### src/rtl/serial_sub_pkg.sv
// Shared definitions for the bit-serial subtractor: state codes and counter sizing.
package serial_sub_pkg;

   localparam logic [1:0] IDLE  = 2'd0;
   localparam logic [1:0] SHIFT = 2'd1;
   localparam logic [1:0] DONE  = 2'd2;

   // Bit counter width: clog2(width), but never narrower than one bit.
   function automatic int unsigned cnt_width(input int unsigned width);
      if (width <= 2)
         return 1;
      return $clog2(width);
   endfunction

endpackage

### src/rtl/full_sub_bit.sv
// One-bit full-subtractor cell: d = a - b - bin, bout = borrow out.
module full_sub_bit (
   input  logic a,
   input  logic b,
   input  logic bin,
   output logic d,
   output logic bout
);

   // Difference and borrow equations of a single subtractor stage.
   always_comb begin
      d    = a ^ b ^ bin;
      bout = (~a & b) | (~a & bin) | (b & bin);
   end

endmodule

### src/rtl/serial_subtractor.sv
// Bit-serial WIDTH-bit subtractor, LSB first, one bit per clock through a
// single full_sub_bit cell with a registered borrow. start/busy/done handshake.
module serial_subtractor
   import serial_sub_pkg::*;
#(
   parameter int unsigned WIDTH = 8
) (
   input  logic             clk,
   input  logic             rst,
   input  logic             start,
   input  logic [WIDTH-1:0] a,
   input  logic [WIDTH-1:0] b,
   input  logic             bin,
   output logic             busy,
   output logic             done,
   output logic [WIDTH-1:0] diff,
   output logic             borrow_out
);

   localparam int unsigned    CW   = cnt_width(WIDTH);
   localparam logic [CW-1:0]  LAST = CW'(WIDTH - 1);

   logic [1:0]       state;
   logic [WIDTH-1:0] a_sh;
   logic [WIDTH-1:0] b_sh;
   logic [WIDTH-1:0] res_sh;
   logic [WIDTH-1:0] res_next;
   logic [CW-1:0]    cnt;
   logic             brw;
   logic             d;
   logic             bo;

   full_sub_bit u_cell (
      .a    (a_sh[0]),
      .b    (b_sh[0]),
      .bin  (brw),
      .d    (d),
      .bout (bo)
   );

   // Shift the new difference bit in at the MSB; written as shift-or so WIDTH=1 needs no special case.
   always_comb begin
      res_next = (res_sh >> 1) | (WIDTH'(d) << (WIDTH - 1));
   end

   // Status outputs decoded straight from the state register.
   always_comb begin
      busy = (state != IDLE);
      done = (state == DONE);
   end

   // FSM, operand shift registers, borrow flop and result registers.
   always_ff @(posedge clk or posedge rst) begin
      if (rst) begin
         state      <= IDLE;
         a_sh       <= '0;
         b_sh       <= '0;
         res_sh     <= '0;
         cnt        <= '0;
         brw        <= 1'b0;
         diff       <= '0;
         borrow_out <= 1'b0;
      end else begin
         case (state)
            IDLE: begin
               if (start) begin
                  a_sh   <= a;
                  b_sh   <= b;
                  brw    <= bin;
                  cnt    <= '0;
                  res_sh <= '0;
                  state  <= SHIFT;
               end
            end
            SHIFT: begin
               res_sh <= res_next;
               a_sh   <= a_sh >> 1;
               b_sh   <= b_sh >> 1;
               brw    <= bo;
               cnt    <= cnt + CW'(1);
               if (cnt == LAST) begin
                  diff       <= res_next;
                  borrow_out <= bo;
                  state      <= DONE;
               end
            end
            DONE: begin
               state <= IDLE;
            end
            default: begin
               state <= IDLE;
            end
         endcase
      end
   end

endmodule

### config.mk
export PLATFORM = asap7
export DESIGN_NAME = serial_subtractor
export DESIGN_NICKNAME = d
export VERILOG_FILES = /design/src/rtl/serial_sub_pkg.sv /design/src/rtl/full_sub_bit.sv /design/src/rtl/serial_subtractor.sv
export SDC_FILE = /design/constraint.sdc
export NUM_CORES = 1
export LEC_CHECK = 0
export CORE_UTILIZATION = 38
export CORNER = WC
export CTS_BUF_LIST = BUFx8_ASAP7_75t_R
export DETAILED_ROUTE_END_ITERATION = 6
export DONT_BUFFER_PORTS = 1
export GPL_ROUTABILITY_DRIVEN = 0
export PLACE_DENSITY = 0.61
export SYNTH_ARGS = -nofsm -noshare
export SYNTH_HDL_FRONTEND = slang
export SYNTH_SLANG_ARGS = --single-unit
### constraint.sdc
# times in ps, capacitances in fF
create_clock -name clk -period 425 [get_ports clk]
set_input_delay 42.5 -clock clk [delete_from_list [all_inputs] [get_ports clk]]
set_output_delay 42.5 -clock clk [all_outputs]
set_load 10 [all_outputs]
### asap7_excerpts/config.mk
# Some lines of asap7/config.mk
# A value set with ?= is a default, which the design's own settings replace.
export DONT_USE_CELLS          = *x1p*_ASAP7* *xp*_ASAP7*
export DONT_USE_CELLS          += SDF* ICG*
export MIN_ROUTING_LAYER       ?= M2
export MIN_CLK_ROUTING_LAYER   ?= M4
export MAX_ROUTING_LAYER       ?= M7
### asap7_excerpts/tech.lef
# Some lines of asap7/lef/asap7_tech_1x_201209.lef
LAYER M2
  TYPE ROUTING ;
  DIRECTION HORIZONTAL ;
  WIDTH 0.018 ;
  PITCH 0.045 0.036 ;
END M2
LAYER M3
  TYPE ROUTING ;
  DIRECTION VERTICAL ;
  PITCH 0.036 ;
  WIDTH 0.018 ;
END M3
LAYER M4
  TYPE ROUTING ;
  DIRECTION HORIZONTAL ;
  PITCH 0.048 ;
  WIDTH 0.024 ;
END M4
LAYER M5
  TYPE ROUTING ;
  DIRECTION VERTICAL ;
  PITCH 0.048 ;
  WIDTH 0.024 ;
END M5
LAYER M6
  TYPE ROUTING ;
  DIRECTION HORIZONTAL ;
  PITCH 0.064 ;
  WIDTH 0.032 ;
END M6
LAYER M7
  TYPE ROUTING ;
  DIRECTION VERTICAL ;
  PITCH 0.064 ;
  WIDTH 0.032 ;
  TYPE ROUTING ;
  DIRECTION VERTICAL ;
END M7
# Some lines of asap7/lef/asap7sc7p5t_28_R_1x_220121a.lef
SITE asap7sc7p5t
  CLASS CORE ;
  SIZE 0.054 BY 0.270 ;
END asap7sc7p5t
### asap7_excerpts/setRC.tcl
# Some lines of asap7/setRC.tcl
# kohm/um and fF/um, for estimates until the routed wires are extracted.
set_layer_rc -layer M2 -resistance 4.62311E-02 -capacitance 1.84542E-01
set_layer_rc -layer M3 -resistance 3.63251E-02 -capacitance 1.53955E-01
set_layer_rc -layer M4 -resistance 2.03083E-02 -capacitance 1.89434E-01
set_layer_rc -layer M5 -resistance 1.93005E-02 -capacitance 1.71593E-01
set_layer_rc -layer M6 -resistance 1.18619E-02 -capacitance 1.76146E-01
set_layer_rc -layer M7 -resistance 1.25311E-02 -capacitance 1.47030E-01
set_wire_rc -signal -resistance 3.23151E-02 -capacitance 1.73323E-01
set_wire_rc -clock -resistance 5.13971E-02 -capacitance 1.44549E-01
### asap7_excerpts/cells.lib
/* Excerpt of the cell library that the flow read, with its values unchanged. Cells: for some kinds
   of gate, the type with the most total area after synthesis of run 1. Some cells of the worst
   setup path after layout of run 1 are included. Delay tables are given for some arcs of that path,
   cut to the rows and columns near its slews and loads. Units and nominal conditions, the same in
   each file, are given once. Everything else is left out. */
/* asap7/lib/NLDM/asap7sc7p5t_AO_RVT_SS_nldm_211120.lib.gz */
library (asap7sc7p5t_AO_RVT_SS_nldm_211120) {
  delay_model : table_lookup;
  capacitive_load_unit (1,ff);
  leakage_power_unit : "1pW";
  time_unit : "1ps";
  voltage_unit : "1V";
  nom_temperature : 100;
  nom_voltage : 0.63;
  operating_conditions (PVT_0P63V_100C) {
    process : 1;
    temperature : 100;
    voltage : 0.63;
  }
  cell (AOI21x1_ASAP7_75t_R) {
    area : 0.11664;
    leakage_power () {
      value : 1808.77;
    }
    pin (Y) {
      direction : output;
      function : "(!A1 * !B) + (!A2 * !B)";
    }
    pin (A1) {
      direction : input;
      capacitance : 1.02945;
    }
    pin (A2) {
      direction : input;
      capacitance : 0.885352;
    }
    pin (B) {
      direction : input;
      capacitance : 1.06635;
    }
  }
}
/* asap7/lib/NLDM/asap7sc7p5t_INVBUF_RVT_SS_nldm_220122.lib.gz */
library (asap7sc7p5t_INVBUF_RVT_SS_nldm_211120) {
  lu_table_template (delay_template_7x7_x1) {
    variable_1 : input_net_transition;
    variable_2 : total_output_net_capacitance;
  }
  cell (BUFx2_ASAP7_75t_R) {
    area : 0.0729;
    pin (Y) {
      direction : output;
      function : "A";
      timing () {
        related_pin : "A";
        timing_sense : positive_unate;
        timing_type : combinational;
        cell_rise (delay_template_7x7_x1) {
          index_1 ("20, 40");
          index_2 ("5.76, 11.52");
          values ( \
            "44.8399, 63.53", \
            "51.6744, 70.2806" \
          );
        }
      }
    }
    pin (A) {
      direction : input;
      capacitance : 0.5065;
    }
  }
  cell (INVx1_ASAP7_75t_R) {
    area : 0.04374;
    leakage_power () {
      value : 707.158;
    }
    pin (Y) {
      direction : output;
      function : "!A";
    }
    pin (A) {
      direction : input;
      capacitance : 0.578766;
    }
  }
  cell (INVx2_ASAP7_75t_R) {
    area : 0.05832;
    pin (Y) {
      direction : output;
      function : "!A";
      timing () {
        related_pin : "A";
        timing_sense : negative_unate;
        timing_type : combinational;
        cell_rise (delay_template_7x7_x1) {
          index_1 ("20, 40, 80");
          index_2 ("1.44, 2.88, 5.76");
          values ( \
            "14.43, 19.3887, 28.6687", \
            "19.1038, 26.0429, 36.1645", \
            "25.2373, 34.8508, 49.1032" \
          );
        }
      }
    }
    pin (A) {
      direction : input;
      capacitance : 1.10936;
    }
  }
}
/* asap7/lib/NLDM/asap7sc7p5t_OA_RVT_SS_nldm_211120.lib.gz */
library (asap7sc7p5t_OA_RVT_SS_nldm_211120) {
  cell (OA211x2_ASAP7_75t_R) {
    area : 0.11664;
    leakage_power () {
      value : 2244.72;
    }
    pin (Y) {
      direction : output;
      function : "(A1 * B * C) + (A2 * B * C)";
    }
    pin (A1) {
      direction : input;
      capacitance : 0.452518;
    }
    pin (A2) {
      direction : input;
      capacitance : 0.481403;
    }
    pin (B) {
      direction : input;
      capacitance : 0.364942;
    }
    pin (C) {
      direction : input;
      capacitance : 0.375156;
    }
  }
}
/* asap7/lib/NLDM/asap7sc7p5t_SEQ_RVT_SS_nldm_220123.lib */
library (asap7sc7p5t_SEQ_RVT_SS_nldm_220123) {
  lu_table_template (delay_template_7x7) {
    variable_1 : input_net_transition;
    variable_2 : total_output_net_capacitance;
  }
  cell (DFFASRHQNx1_ASAP7_75t_R) {
    area : 0.37908;
    leakage_power () {
      value : 4004.39;
    }
    pin (QN) {
      direction : output;
      function : "IQN";
      timing () {
        related_pin : "CLK";
        timing_sense : non_unate;
        timing_type : rising_edge;
        cell_fall (delay_template_7x7) {
          index_1 ("10, 20, 40");
          index_2 ("0.72, 1.44, 2.88");
          values ( \
            "82.1774, 91.5516, 105.75", \
            "85.879, 95.2297, 109.433", \
            "92.7843, 102.134, 116.347" \
          );
        }
      }
    }
    pin (CLK) {
      direction : input;
      capacitance : 0.433982;
    }
    pin (D) {
      direction : input;
      capacitance : 0.527811;
    }
    pin (RESETN) {
      direction : input;
      capacitance : 0.704025;
    }
    pin (SETN) {
      direction : input;
      capacitance : 1.02641;
    }
    ff (IQN,IQNN) {
      clear : "!SETN";
      clocked_on : "CLK";
      next_state : "!D";
      preset : "!RESETN";
    }
  }
}
/* asap7/lib/NLDM/asap7sc7p5t_SIMPLE_RVT_SS_nldm_211120.lib.gz */
library (asap7sc7p5t_SIMPLE_RVT_SS_nldm_211120) {
  lu_table_template (delay_template_7x7_x1) {
    variable_1 : input_net_transition;
    variable_2 : total_output_net_capacitance;
  }
  cell (AND2x2_ASAP7_75t_R) {
    area : 0.08748;
    pin (Y) {
      direction : output;
      function : "(A * B)";
      timing () {
        related_pin : "B";
        timing_sense : positive_unate;
        timing_type : combinational;
        cell_rise (delay_template_7x7_x1) {
          index_1 ("40, 80, 160");
          index_2 ("5.76, 11.52, 23.04");
          values ( \
            "54.791, 73.6516, 110.788", \
            "64.3634, 83.3068, 120.4", \
            "77.093, 96.362, 133.583" \
          );
        }
      }
    }
    pin (A) {
      direction : input;
      capacitance : 0.447496;
    }
    pin (B) {
      direction : input;
      capacitance : 0.490388;
    }
  }
}
Cells and area after synthesis of run 1, for the excerpt's cell types
Instances and area
  DFFASRHQNx1: number 38, area 14.405 µm²
  AOI21x1: number 21, area 2.449 µm²
  OA211x2: number 14, area 1.633 µm²
  INVx1: number 32, area 1.400 µm²
  AND2x2: number 10, area 0.875 µm²
  BUFx2: number 5, area 0.364 µm²
  INVx2: number 1, area 0.058 µm²
  types not in the excerpt (17): number 59, area 6.488 µm²
  all cells: number 180, area 27.673 µm²

Worst setup path after layout of run 1, arc by arc
With extracted wires. A load is pins plus wire; the timer also models wire resistance, so a delay can differ from the table's value at that load.
Launch
  kind: register to output
  clock arrival at the launching flip-flop: 67.0 ps
Arc by arc
  DFFASRHQNx1: timing arc CLK->QN, edges rise->fall, input wire delay 0.0 ps, slew at the input 22.8 ps, load capacitance 2.15 fF, cell delay 103.0 ps, arrival at the output 170.0 ps
  INVx2: timing arc A->Y, edges fall->rise, input wire delay 0.4 ps, slew at the input 53.4 ps, load capacitance 2.45 fF, cell delay 26.5 ps, arrival at the output 196.9 ps
  BUFx2: timing arc A->Y, edges rise->rise, input wire delay 0.3 ps, slew at the input 31.9 ps, load capacitance 10.57 fF, cell delay 63.4 ps, arrival at the output 260.6 ps
  AND2x2: timing arc B->Y, edges rise->rise, input wire delay 2.5 ps, slew at the input 84.9 ps, load capacitance 10.27 fF, cell delay 79.3 ps, arrival at the output 342.5 ps
End of the path
  arrival time: 343.7 ps
  required time: 382.5 ps
  path slack: 38.8 ps

==> impl_metrics.ini, run 1 <==
[placed_design]
preCtsSetupSlack_ps = 52.1
detailed_place_hpwl_microns = 327
io_buffers = 0

[timing]
min_period_ps = 386
tightestPinTransition_ps = 250
drv_slew = 0
slew_headroom_pct = 21.9
setup_ws_ps = 38.8
finalClockSkew_ps = 3.06
fmax_ghz = 2.59
rsz0062_at_grt = false
tns_ps = 0
hold_viol_final = 0
fin_crit_sh_pct = 90.9
setup_viol = 0

[critical_path]
endpoint_kind = output pin
critical-path-max-stage-delay_ps = 103
critPathSlowestCell = DFFASRHQNx1
crit_family = flip-flops
worstPathCellList = INVx2, BUFx2, AND2x2
path_class = flip-flop to output pin
crit_path_max_fanout = 17
cp_num_buf_inv = 2
cp-start-kind = flip-flop
required_ps = 383
cp.arrival_ps = 344

[yosys]
synth.area.top_cells = DFFASRHQNx1, AOI21x1, OA211x2, INVx1, OR3x1
synth-main-ff-cell = DFFASRHQNx1
syn_area_sq_um = 27.7
syn_area_per_cell_sq_um = 0.154
synth_top_area_share_pct = 52.1
yosysWarnings = 1
synth_cells = 180
synth_top_cell_by_area = DFFASRHQNx1
synth_cell_type_count = 24
synth-async-reset-ratio_pct = 100
ys_ff_latch = 38
ys_seq_area_share_pct = 52.1

[detailed_routing]
drc = 0
drt-wirelength-per-cell_microns = 1.62
drt_iter0_drc = 52
routed-wl-m3_microns = 221
m2_length_microns = 178
first_pass_iters = 4
m4WireLength_microns = 40
routed_via_density = 5.85
detail-route-antenna-nets = 0
wl_microns = 459
vias = 1655

[layout]
layout.nets = 241
drive_gt1_share_pct = 22.6
antenna_cells = 0
area_delta_synth_final_pct = 13.6

[clock_network]
ctsResizeCount = 0
cts_tree = built
clock_latency_ps = 67
postCtsSetupBuffers = 0
htree_levels = 2
ctsRootBufferMaster = BUFx8
cts_sinks = 38
cts_buffers = 5
clk_pin_slew_ps = 23
cts.path.max_buffers = 2
hold_buffers = 0

[power_and_ir_drop]
fin_total_pwr_w = 0.000463
p_leak_nw = 244
power_density_mw_per_mm2 = 14700
peakVddDrop_mv = 3.38

[hold_path]
hold_class = input port to flip-flop

[floorplanning]
io_pins = 31
die_w_microns = 10.5
dieHeight_microns = 10.5
num_rows = 31
design.core.area_sq_um = 71.0
dieArea_sq_um = 111
start_util_pct = 39.0

[global_route]
grt_pass1_vias = 1671
grt_max_degree = 39
grt_usage_pct = 5.39
grt_pass1_wl_microns = 757
overflow = 0

[status]
status = finished clean

[job]
maxCapViolations = 0
==> final cells by class <==
class,instances,area [sq um]
Clock buffer,5,0.875
Sequential cell,38,14.4
Clock inverter,3,0.190
Fill cell,369,39.5
Inverter,34,1.57
Timing Repair Buffer,9,0.744
Tie cell,38,1.66
Multi-Input combinational cell,94,10.2
Tap cell,62,1.81
==> worst paths after layout <==
kind                           start   endpoint  slack [ps]  cells after the start
max reg2reg                   cnt[2]    diff[7]          53                      4
min                             a[4]    a_sh[4]           5                      3
max in group asynchronous        rst    b_sh[3]         366                      1
min reg2reg                res_sh[7]  res_sh[6]          82                      1
max                         state[1]       done          39                      3
min in group asynchronous        rst  res_sh[2]          13                      1
==> registers in the layout (all words and copies together), names as in the netlist <==
signal and count:
cnt 3, b_sh 8, res_sh 7, borrow_out 1, diff 8, a_sh 8, state 2, brw 1
==> through the flow <==
step	cells	utilization [%]	area (sq um)	hold WS (ps)
after global routing	283	44.3	31.4	4.93
after CTS	283	44.3	31.4	4.14
after floorplan	217	-	29.3	77.9
after detailed placement	275	42.8	30.4	79.2
final	283	44.3	31.4	4.99
after global placement	275	42.8	30.4	79.0
==> synthesized netlist by cell type (3+ instances only) <==
master and number:
DFFASRHQNx1 38, BUFx6f 4, NAND2x1 3, AO22x1 5, OR3x1 16, OAI22x1 7
OA21x2 5, OA211x2 14, AND2x2 10, AO21x1 5, OAI21x1 3, BUFx3 3
INVx1 32, AOI21x1 21, BUFx2 5
==> routing by layer <==
layer / part of all wire, % / global-route usage (%)
M5: 4.1 / 2.18
M4: 8.7 / 2.76
M3: 48 / 10.3
M6: 0 / 0
M2: 39 / 11.2
M7: 0 / 0
==> report_power, final <==
group          total (W)  switching, W  internal [W]
logic           0.000232      0.000136     0.0000959
registers       0.000170     0.0000287      0.000141
clock network  0.0000612     0.0000282     0.0000330
total           0.000463      0.000193      0.000270
==> placed cells by master, fill, tap and decap left out <==
cell type / synthesis / routed
BUFx3: 3 / 1
NOR2x1: 1 / 1
OR2x2: 1 / 1
OA21x2: 5 / 5
BUFx2: 5 / 7
BUFx6f: 4 / 1
OR4x1: 1 / 1
FAx1: 1 / 1
NAND2x1: 3 / 3
AO22x1: 5 / 5
TIEHIx1: 1 / 38
INVx3: 0 / 1
AND2x2: 10 / 10
AO21x1: 5 / 5
INVx1: 32 / 31
BUFx8: 0 / 5
INVx2: 1 / 4
OR3x1: 16 / 16
AO32x1: 1 / 1
INVx5: 1 / 1
OAI22x1: 7 / 7
DFFASRHQNx1: 38 / 38
OAI21x1: 3 / 3
OA211x2: 14 / 14
AOI21x1: 21 / 21
==> worst reg2reg max path, stage delays in order (launching register included) <==
cell	delay, ps
DFFASRHQNx1	106
OR3x1	58
OR3x1	94
INVx5	43
OA21x2	42
==> cells by family (layout without fill, tap and decap cells) <==
logic type               Yosys count  count (layout)  share of synthesized area, %
AO/OA/AOI/OAI                     61              61                          25.9
other                              1              38                         0.158
flip-flops                        38              38                          52.1
adder cells (fa/ha/maj)            1               1                         0.738
buffers and inverters             47              51                          11.0
AND/OR/NAND/NOR                   32              32                          10.2
Power figures use the tool's default switching activity.
==> run 2: changes to the inputs <==
--- a/config.mk
+++ b/config.mk
@@ -5,13 +5,15 @@
 export SDC_FILE = /design/constraint.sdc
 export NUM_CORES = 1
 export LEC_CHECK = 0
+export CELL_PAD_IN_SITES_DETAIL_PLACEMENT = 0
+export CELL_PAD_IN_SITES_GLOBAL_PLACEMENT = 1
 export CORE_UTILIZATION = 38
 export CORNER = WC
 export CTS_BUF_LIST = BUFx8_ASAP7_75t_R
 export DETAILED_ROUTE_END_ITERATION = 6
 export DONT_BUFFER_PORTS = 1
 export GPL_ROUTABILITY_DRIVEN = 0
-export PLACE_DENSITY = 0.61
+export PLACE_DENSITY = 0.7
 export SYNTH_ARGS = -nofsm -noshare
 export SYNTH_HDL_FRONTEND = slang
 export SYNTH_SLANG_ARGS = --single-unit
==> run 2 against run 1 <==
Sequential power barely moved. Register-to-register slack got worse by 23 ps. Via count up 4.8%. Maximum frequency is 2.2% lower. Count of clock-buffer cells in the layout is 1 higher. Critical path depth rose by 1. Hold slack got worse by 1.1 ps. Global-route usage rose by 0.35 points. Power is 1.4% higher. Clock power increased by 11%.
==> impl_metrics.ini, run 2 (synthesis gave the netlist of run 1 again) <==
[hold_path]
hold_class = input port to flip-flop
min_path_cells = 3
hp-start = b[6]
min_to = b_sh[6]

[layout]
fillers = 393
reg_top3 = a_sh x8, b_sh x8, diff x8
area_delta_synth_final_pct = 14.4
regArea_sq_um = 14.4
layout.nets = 243
multiInputGateArea_sq_um = 10.2
antenna_cells = 0
drive_gt1_share_pct = 23.3
final_cell_mix = DFFASRHQNx1, TIEHIx1, INVx1

[detailed_routing]
vias = 1734
drt_iter0_drc = 54
drc = 0
wl_microns = 485
drt-wirelength-per-cell_microns = 1.70
first_pass_iters = 3
routed_via_density = 6.08
detail-route-antenna-nets = 0

[clock_network]
hold_buffers = 1
ctsResizeCount = 0
clock_latency_ps = 67
postCtsSetupBuffers = 0
htree_levels = 2
cts_buffers = 5
cts_sinks = 38
clk_pin_slew_ps = 24
cts_tree = built
ctsRootBufferMaster = BUFx8
cts.path.max_buffers = 2

[power_and_ir_drop]
peakVddDrop_mv = 3.16
power_density_mw_per_mm2 = 14800
p_leak_nw = 246
fin_total_pwr_w = 0.000470

[timing]
rsz0062_at_grt = false
drv_slew = 0
min_period_ps = 395
slew_headroom_pct = 51.2
finalClockSkew_ps = 3.29
setup_viol = 0
tightestPinTransition_ps = 156
tns_ps = 0
fmax_ghz = 2.53
hold_viol_final = 0
fin_crit_sh_pct = 93.0

[critical_path]
crit_path_max_fanout = 23
reg2reg_slack_ps = 30
path_class = flip-flop to flip-flop
required_ps = 463
critical-path-max-stage-delay_ps = 109
r2r_cells = 4
cp-start-kind = flip-flop
rr_endpoint = diff[7]
cp.arrival_ps = 433
crit_family = buffers and inverters
critPathLaunch = state[0]
endpoint_kind = flip-flop
worstPathCellList = BUFx2, OR3x1, INVx5, OA21x2
critPathSlowestCell = OR3x1
regToRegStartpoint = state[0]
cp_num_buf_inv = 2

[global_route]
grt_pass1_vias = 1637
grt_max_degree = 24
grt_pass1_wl_microns = 809
overflow = 0
grt_usage_pct = 5.74

[status]
status = finished clean

[floorplanning]
die_w_microns = 10.5
num_rows = 31
start_util_pct = 39.0
dieArea_sq_um = 111
io_pins = 31
dieHeight_microns = 10.5
design.core.area_sq_um = 71.0

[placed_design]
io_buffers = 0
detailed_place_hpwl_microns = 346

[job]
maxCapViolations = 0
run 2: cell types whose count changed in the layout (fill, tap and decap cells not counted), sizes merged:
cell / before / now
INV: 37 / 36
BUF: 14 / 17
run 2: tightest hold or removal path: stages:
cell	delay [ps]
INVx1	6
OA211x2	35
AOI21x1	12
run 2: stage by stage:
step | worst slack (ps) | instances | hold slack [ps] | util [%] | cell area, sq um
floorplan | 77.0 | 217 | 77.9 | - | 29.3
detailed placement | 34.0 | 276 | 56.0 | 42.8 | 30.4
finish | 29.9 | 285 | 3.93 | 44.6 | 31.7
global route | 16.6 | 285 | 3.22 | 44.6 | 31.7
CTS | 29.8 | 285 | 3.77 | 44.6 | 31.7
global placement | 41.9 | 276 | 56.0 | 42.8 | 30.4
run 2: layout make-up:
class,count,area share [%]
clock buffers,6,3.31
clock inverters,2,0.460
inverters,34,4.97
multi-input cells,94,32.2
flip-flops and latches,38,45.5
well taps,62,5.71
tie cells,38,5.25
repair buffers,11,2.62
run 2: power by group:
part	internal [W]	switching, W
clock	0.0000388	0.0000291
sequential	0.000141	0.0000296
combinational	0.0000950	0.000136
run 2: worst max-delay path by stage:
stage	slack, ps	endpoint	depth (start not counted)
detailed placement	34	diff[7]	4
global route	17	diff[7]	4
floorplan	77	b_sh[0]	5
finish	30	diff[7]	4
CTS	30	diff[7]	4
global placement	42	diff[7]	4
run 2: layer usage:
| metal | wire length (microns) | track usage [%] | up-vias |
|---|---|---|---|
| M4 | 39 | 2.65 | 18 |
| M7 | 0 | 0 | - |
| M2 | 210 | 14.2 | 993 |
| M6 | 0 | 0 | 0 |
| M1 | - | - | 642 |
| M5 | 19 | 1.76 | 0 |
| M3 | 216 | 9.76 | 81 |
==> run 3: changes to the inputs <==
--- a/config.mk
+++ b/config.mk
@@ -7,13 +7,14 @@
 export LEC_CHECK = 0
 export CELL_PAD_IN_SITES_DETAIL_PLACEMENT = 0
 export CELL_PAD_IN_SITES_GLOBAL_PLACEMENT = 1
-export CORE_UTILIZATION = 38
+export CORE_MARGIN = 2
+export CORE_UTILIZATION = 35
 export CORNER = WC
 export CTS_BUF_LIST = BUFx8_ASAP7_75t_R
 export DETAILED_ROUTE_END_ITERATION = 6
 export DONT_BUFFER_PORTS = 1
 export GPL_ROUTABILITY_DRIVEN = 0
-export PLACE_DENSITY = 0.7
+export PLACE_DENSITY = 0.66
 export SYNTH_ARGS = -nofsm -noshare
 export SYNTH_HDL_FRONTEND = slang
 export SYNTH_SLANG_ARGS = --single-unit
==> run 3 against run 2 <==
Routed wire length up 6.8%. Power down 0.42%. Largest cell class unchanged. First-iteration DRC count up 5.6%. Critical path depth down 1. Sequential share of layout area up 0.15 points. Combinational power about the same. Hold slack worse by 0.68 ps. Global-route usage down 1.9 points. Highest routed layer unchanged. Maximum frequency down 1.2%. Count of clock-buffer cells in the layout down 1.
==> impl_metrics.ini, run 3 (synthesis gave the netlist of run 1 again) <==
[critical_path]
crit_path_max_fanout = 12
cp.arrival_ps = 357
required_ps = 383
endpoint_kind = output pin
cp-start-kind = flip-flop
path_class = flip-flop to output pin

[timing]
rsz0062_at_grt = false
finalClockSkew_ps = 3.72
fin_crit_sh_pct = 94.1
min_period_ps = 400
setup_ws_ps = 25.2
tns_ps = 0
tightestPinTransition_ps = 259
setup_viol = 0
slew_headroom_pct = 19.0
hold_viol_final = 0
fmax_ghz = 2.50
whs_ps = 3.25
drv_slew = 0

[layout]
area_delta_synth_final_pct = 14.1
reg_top3 = a_sh x8, b_sh x8, diff x8
final_cell_mix = DFFASRHQNx1, TIEHIx1, INVx1
layout.nets = 241
antenna_cells = 0
drive_gt1_share_pct = 22.6
stdcell_count = 285
fillers = 403

[floorplanning]
start_util_pct = 36.4
num_rows = 32
io_pins = 31
design.core.area_sq_um = 76.0
die_w_microns = 12.9
dieHeight_microns = 12.9
dieArea_sq_um = 166

[detailed_routing]
first_pass_iters = 3
vias = 1716
detail-route-antenna-nets = 0
routed_via_density = 6.02
drt-wirelength-per-cell_microns = 1.82
drc = 0
wl_microns = 518
drt_iter0_drc = 57

[power_and_ir_drop]
p_switching_w = 0.000197
pwr-share-seq_pct = 36.4
power_frac_comb_pct = 49.6
power_density_mw_per_mm2 = 14800
swShare_pct = 42.0
peakVddDrop_mv = 3.13
p_leak_nw = 246
internal-power_w = 0.000271
clockPowerShare_pct = 14.0

[clock_network]
htree_levels = 2
cts_tree = built
ctsResizeCount = 0
cts_buffers = 5
hold_buffers = 0
clock_latency_ps = 69
clk_pin_slew_ps = 25
postCtsSetupBuffers = 0
cts_sinks = 38
ctsRootBufferMaster = BUFx8
cts.path.max_buffers = 2

[job]
maxCapViolations = 0

[placed_design]
dp_cells = 277
io_buffers = 0
preCtsSetupSlack_ps = 55.0
detailed_place_hpwl_microns = 371

[global_route]
grt_pass1_wl_microns = 831
overflow = 0
grt_usage_pct = 3.88
grt_pass1_vias = 1631
grt_max_degree = 39

[status]
status = finished clean

[hold_path]
hold_class = input port to flip-flop
## run 3: changes by cell type in the layout (fill, tap and decap cells not counted)
cell / delta
BUFx8: -1
INVx4: +1
INVx2: -1
BUFx3: -1
BUFx6f: +1
BUFx2: -2
INVx3: +1
## run 3: worst max-delay path: stages (launching register included)
cell and delay (ps):
DFFASRHQNx1 107, INVx2 43, BUFx2 61, AND2x2 75
## run 3: power groups by stage
stage	sequential [W]	combinational [W]	clock, W
2_1_floorplan	0.000170	0.000225	0
3_3_place_gp	0.000172	0.000234	0
3_5_place_dp	0.000173	0.000234	0
4_1_cts	0.000171	0.000235	0.0000661
5_1_grt	0.000174	0.000244	0.0000690
6_report	0.000170	0.000232	0.0000654
## run 3: path summary, 6_finish.rpt
| path | startpoint | end | slack (ps) | cells after the start |
|---|---|---|---|---|
| max | state[1] | done | 25 | 3 |
| min | b[4] | b_sh[4] | 3 | 3 |
| max reg2reg | state[1] | state[0] | 52 | 4 |
| min reg2reg | a_sh[4] | a_sh[4] | 82 | 1 |
| max in group asynchronous | rst | b_sh[7] | 362 | 1 |
| min in group asynchronous | rst | b_sh[3] | 9 | 1 |
## run 3: per-layer routing
layer  routed length [microns]  global-route usage, %  up-vias
M6                           0                      0        0
M1                           -                      -      638
M5                          27                   1.59        0
M2                         215                   8.60      991
M7                           0                      0        -
M3                         231                   6.88       68
M4                          44                   2.08       19
## run 3: final cells by class
cell class / instances / area (sq um) / share of cell area, %
timing repair buffer: 9 / 0.744 / 2.36
inverter: 34 / 1.57 / 4.99
clock buffer: 5 / 0.875 / 2.77
sequential: 38 / 14.4 / 45.6
clock inverter: 3 / 0.248 / 0.785
multi-input combinational: 94 / 10.2 / 32.3
tap: 64 / 1.87 / 5.91
tie: 38 / 1.66 / 5.27
## run 3: through the flow
stage	power [W]	util, %	cell area (sq um)
5_1_grt	0.000487	41.5	31.6
2_1_floorplan	0.000395	-	29.3
3_5_place_dp	0.000407	40.0	30.4
4_1_cts	0.000472	41.5	31.6
6_report	0.000468	41.5	31.6
3_3_place_gp	0.000406	40.0	30.4
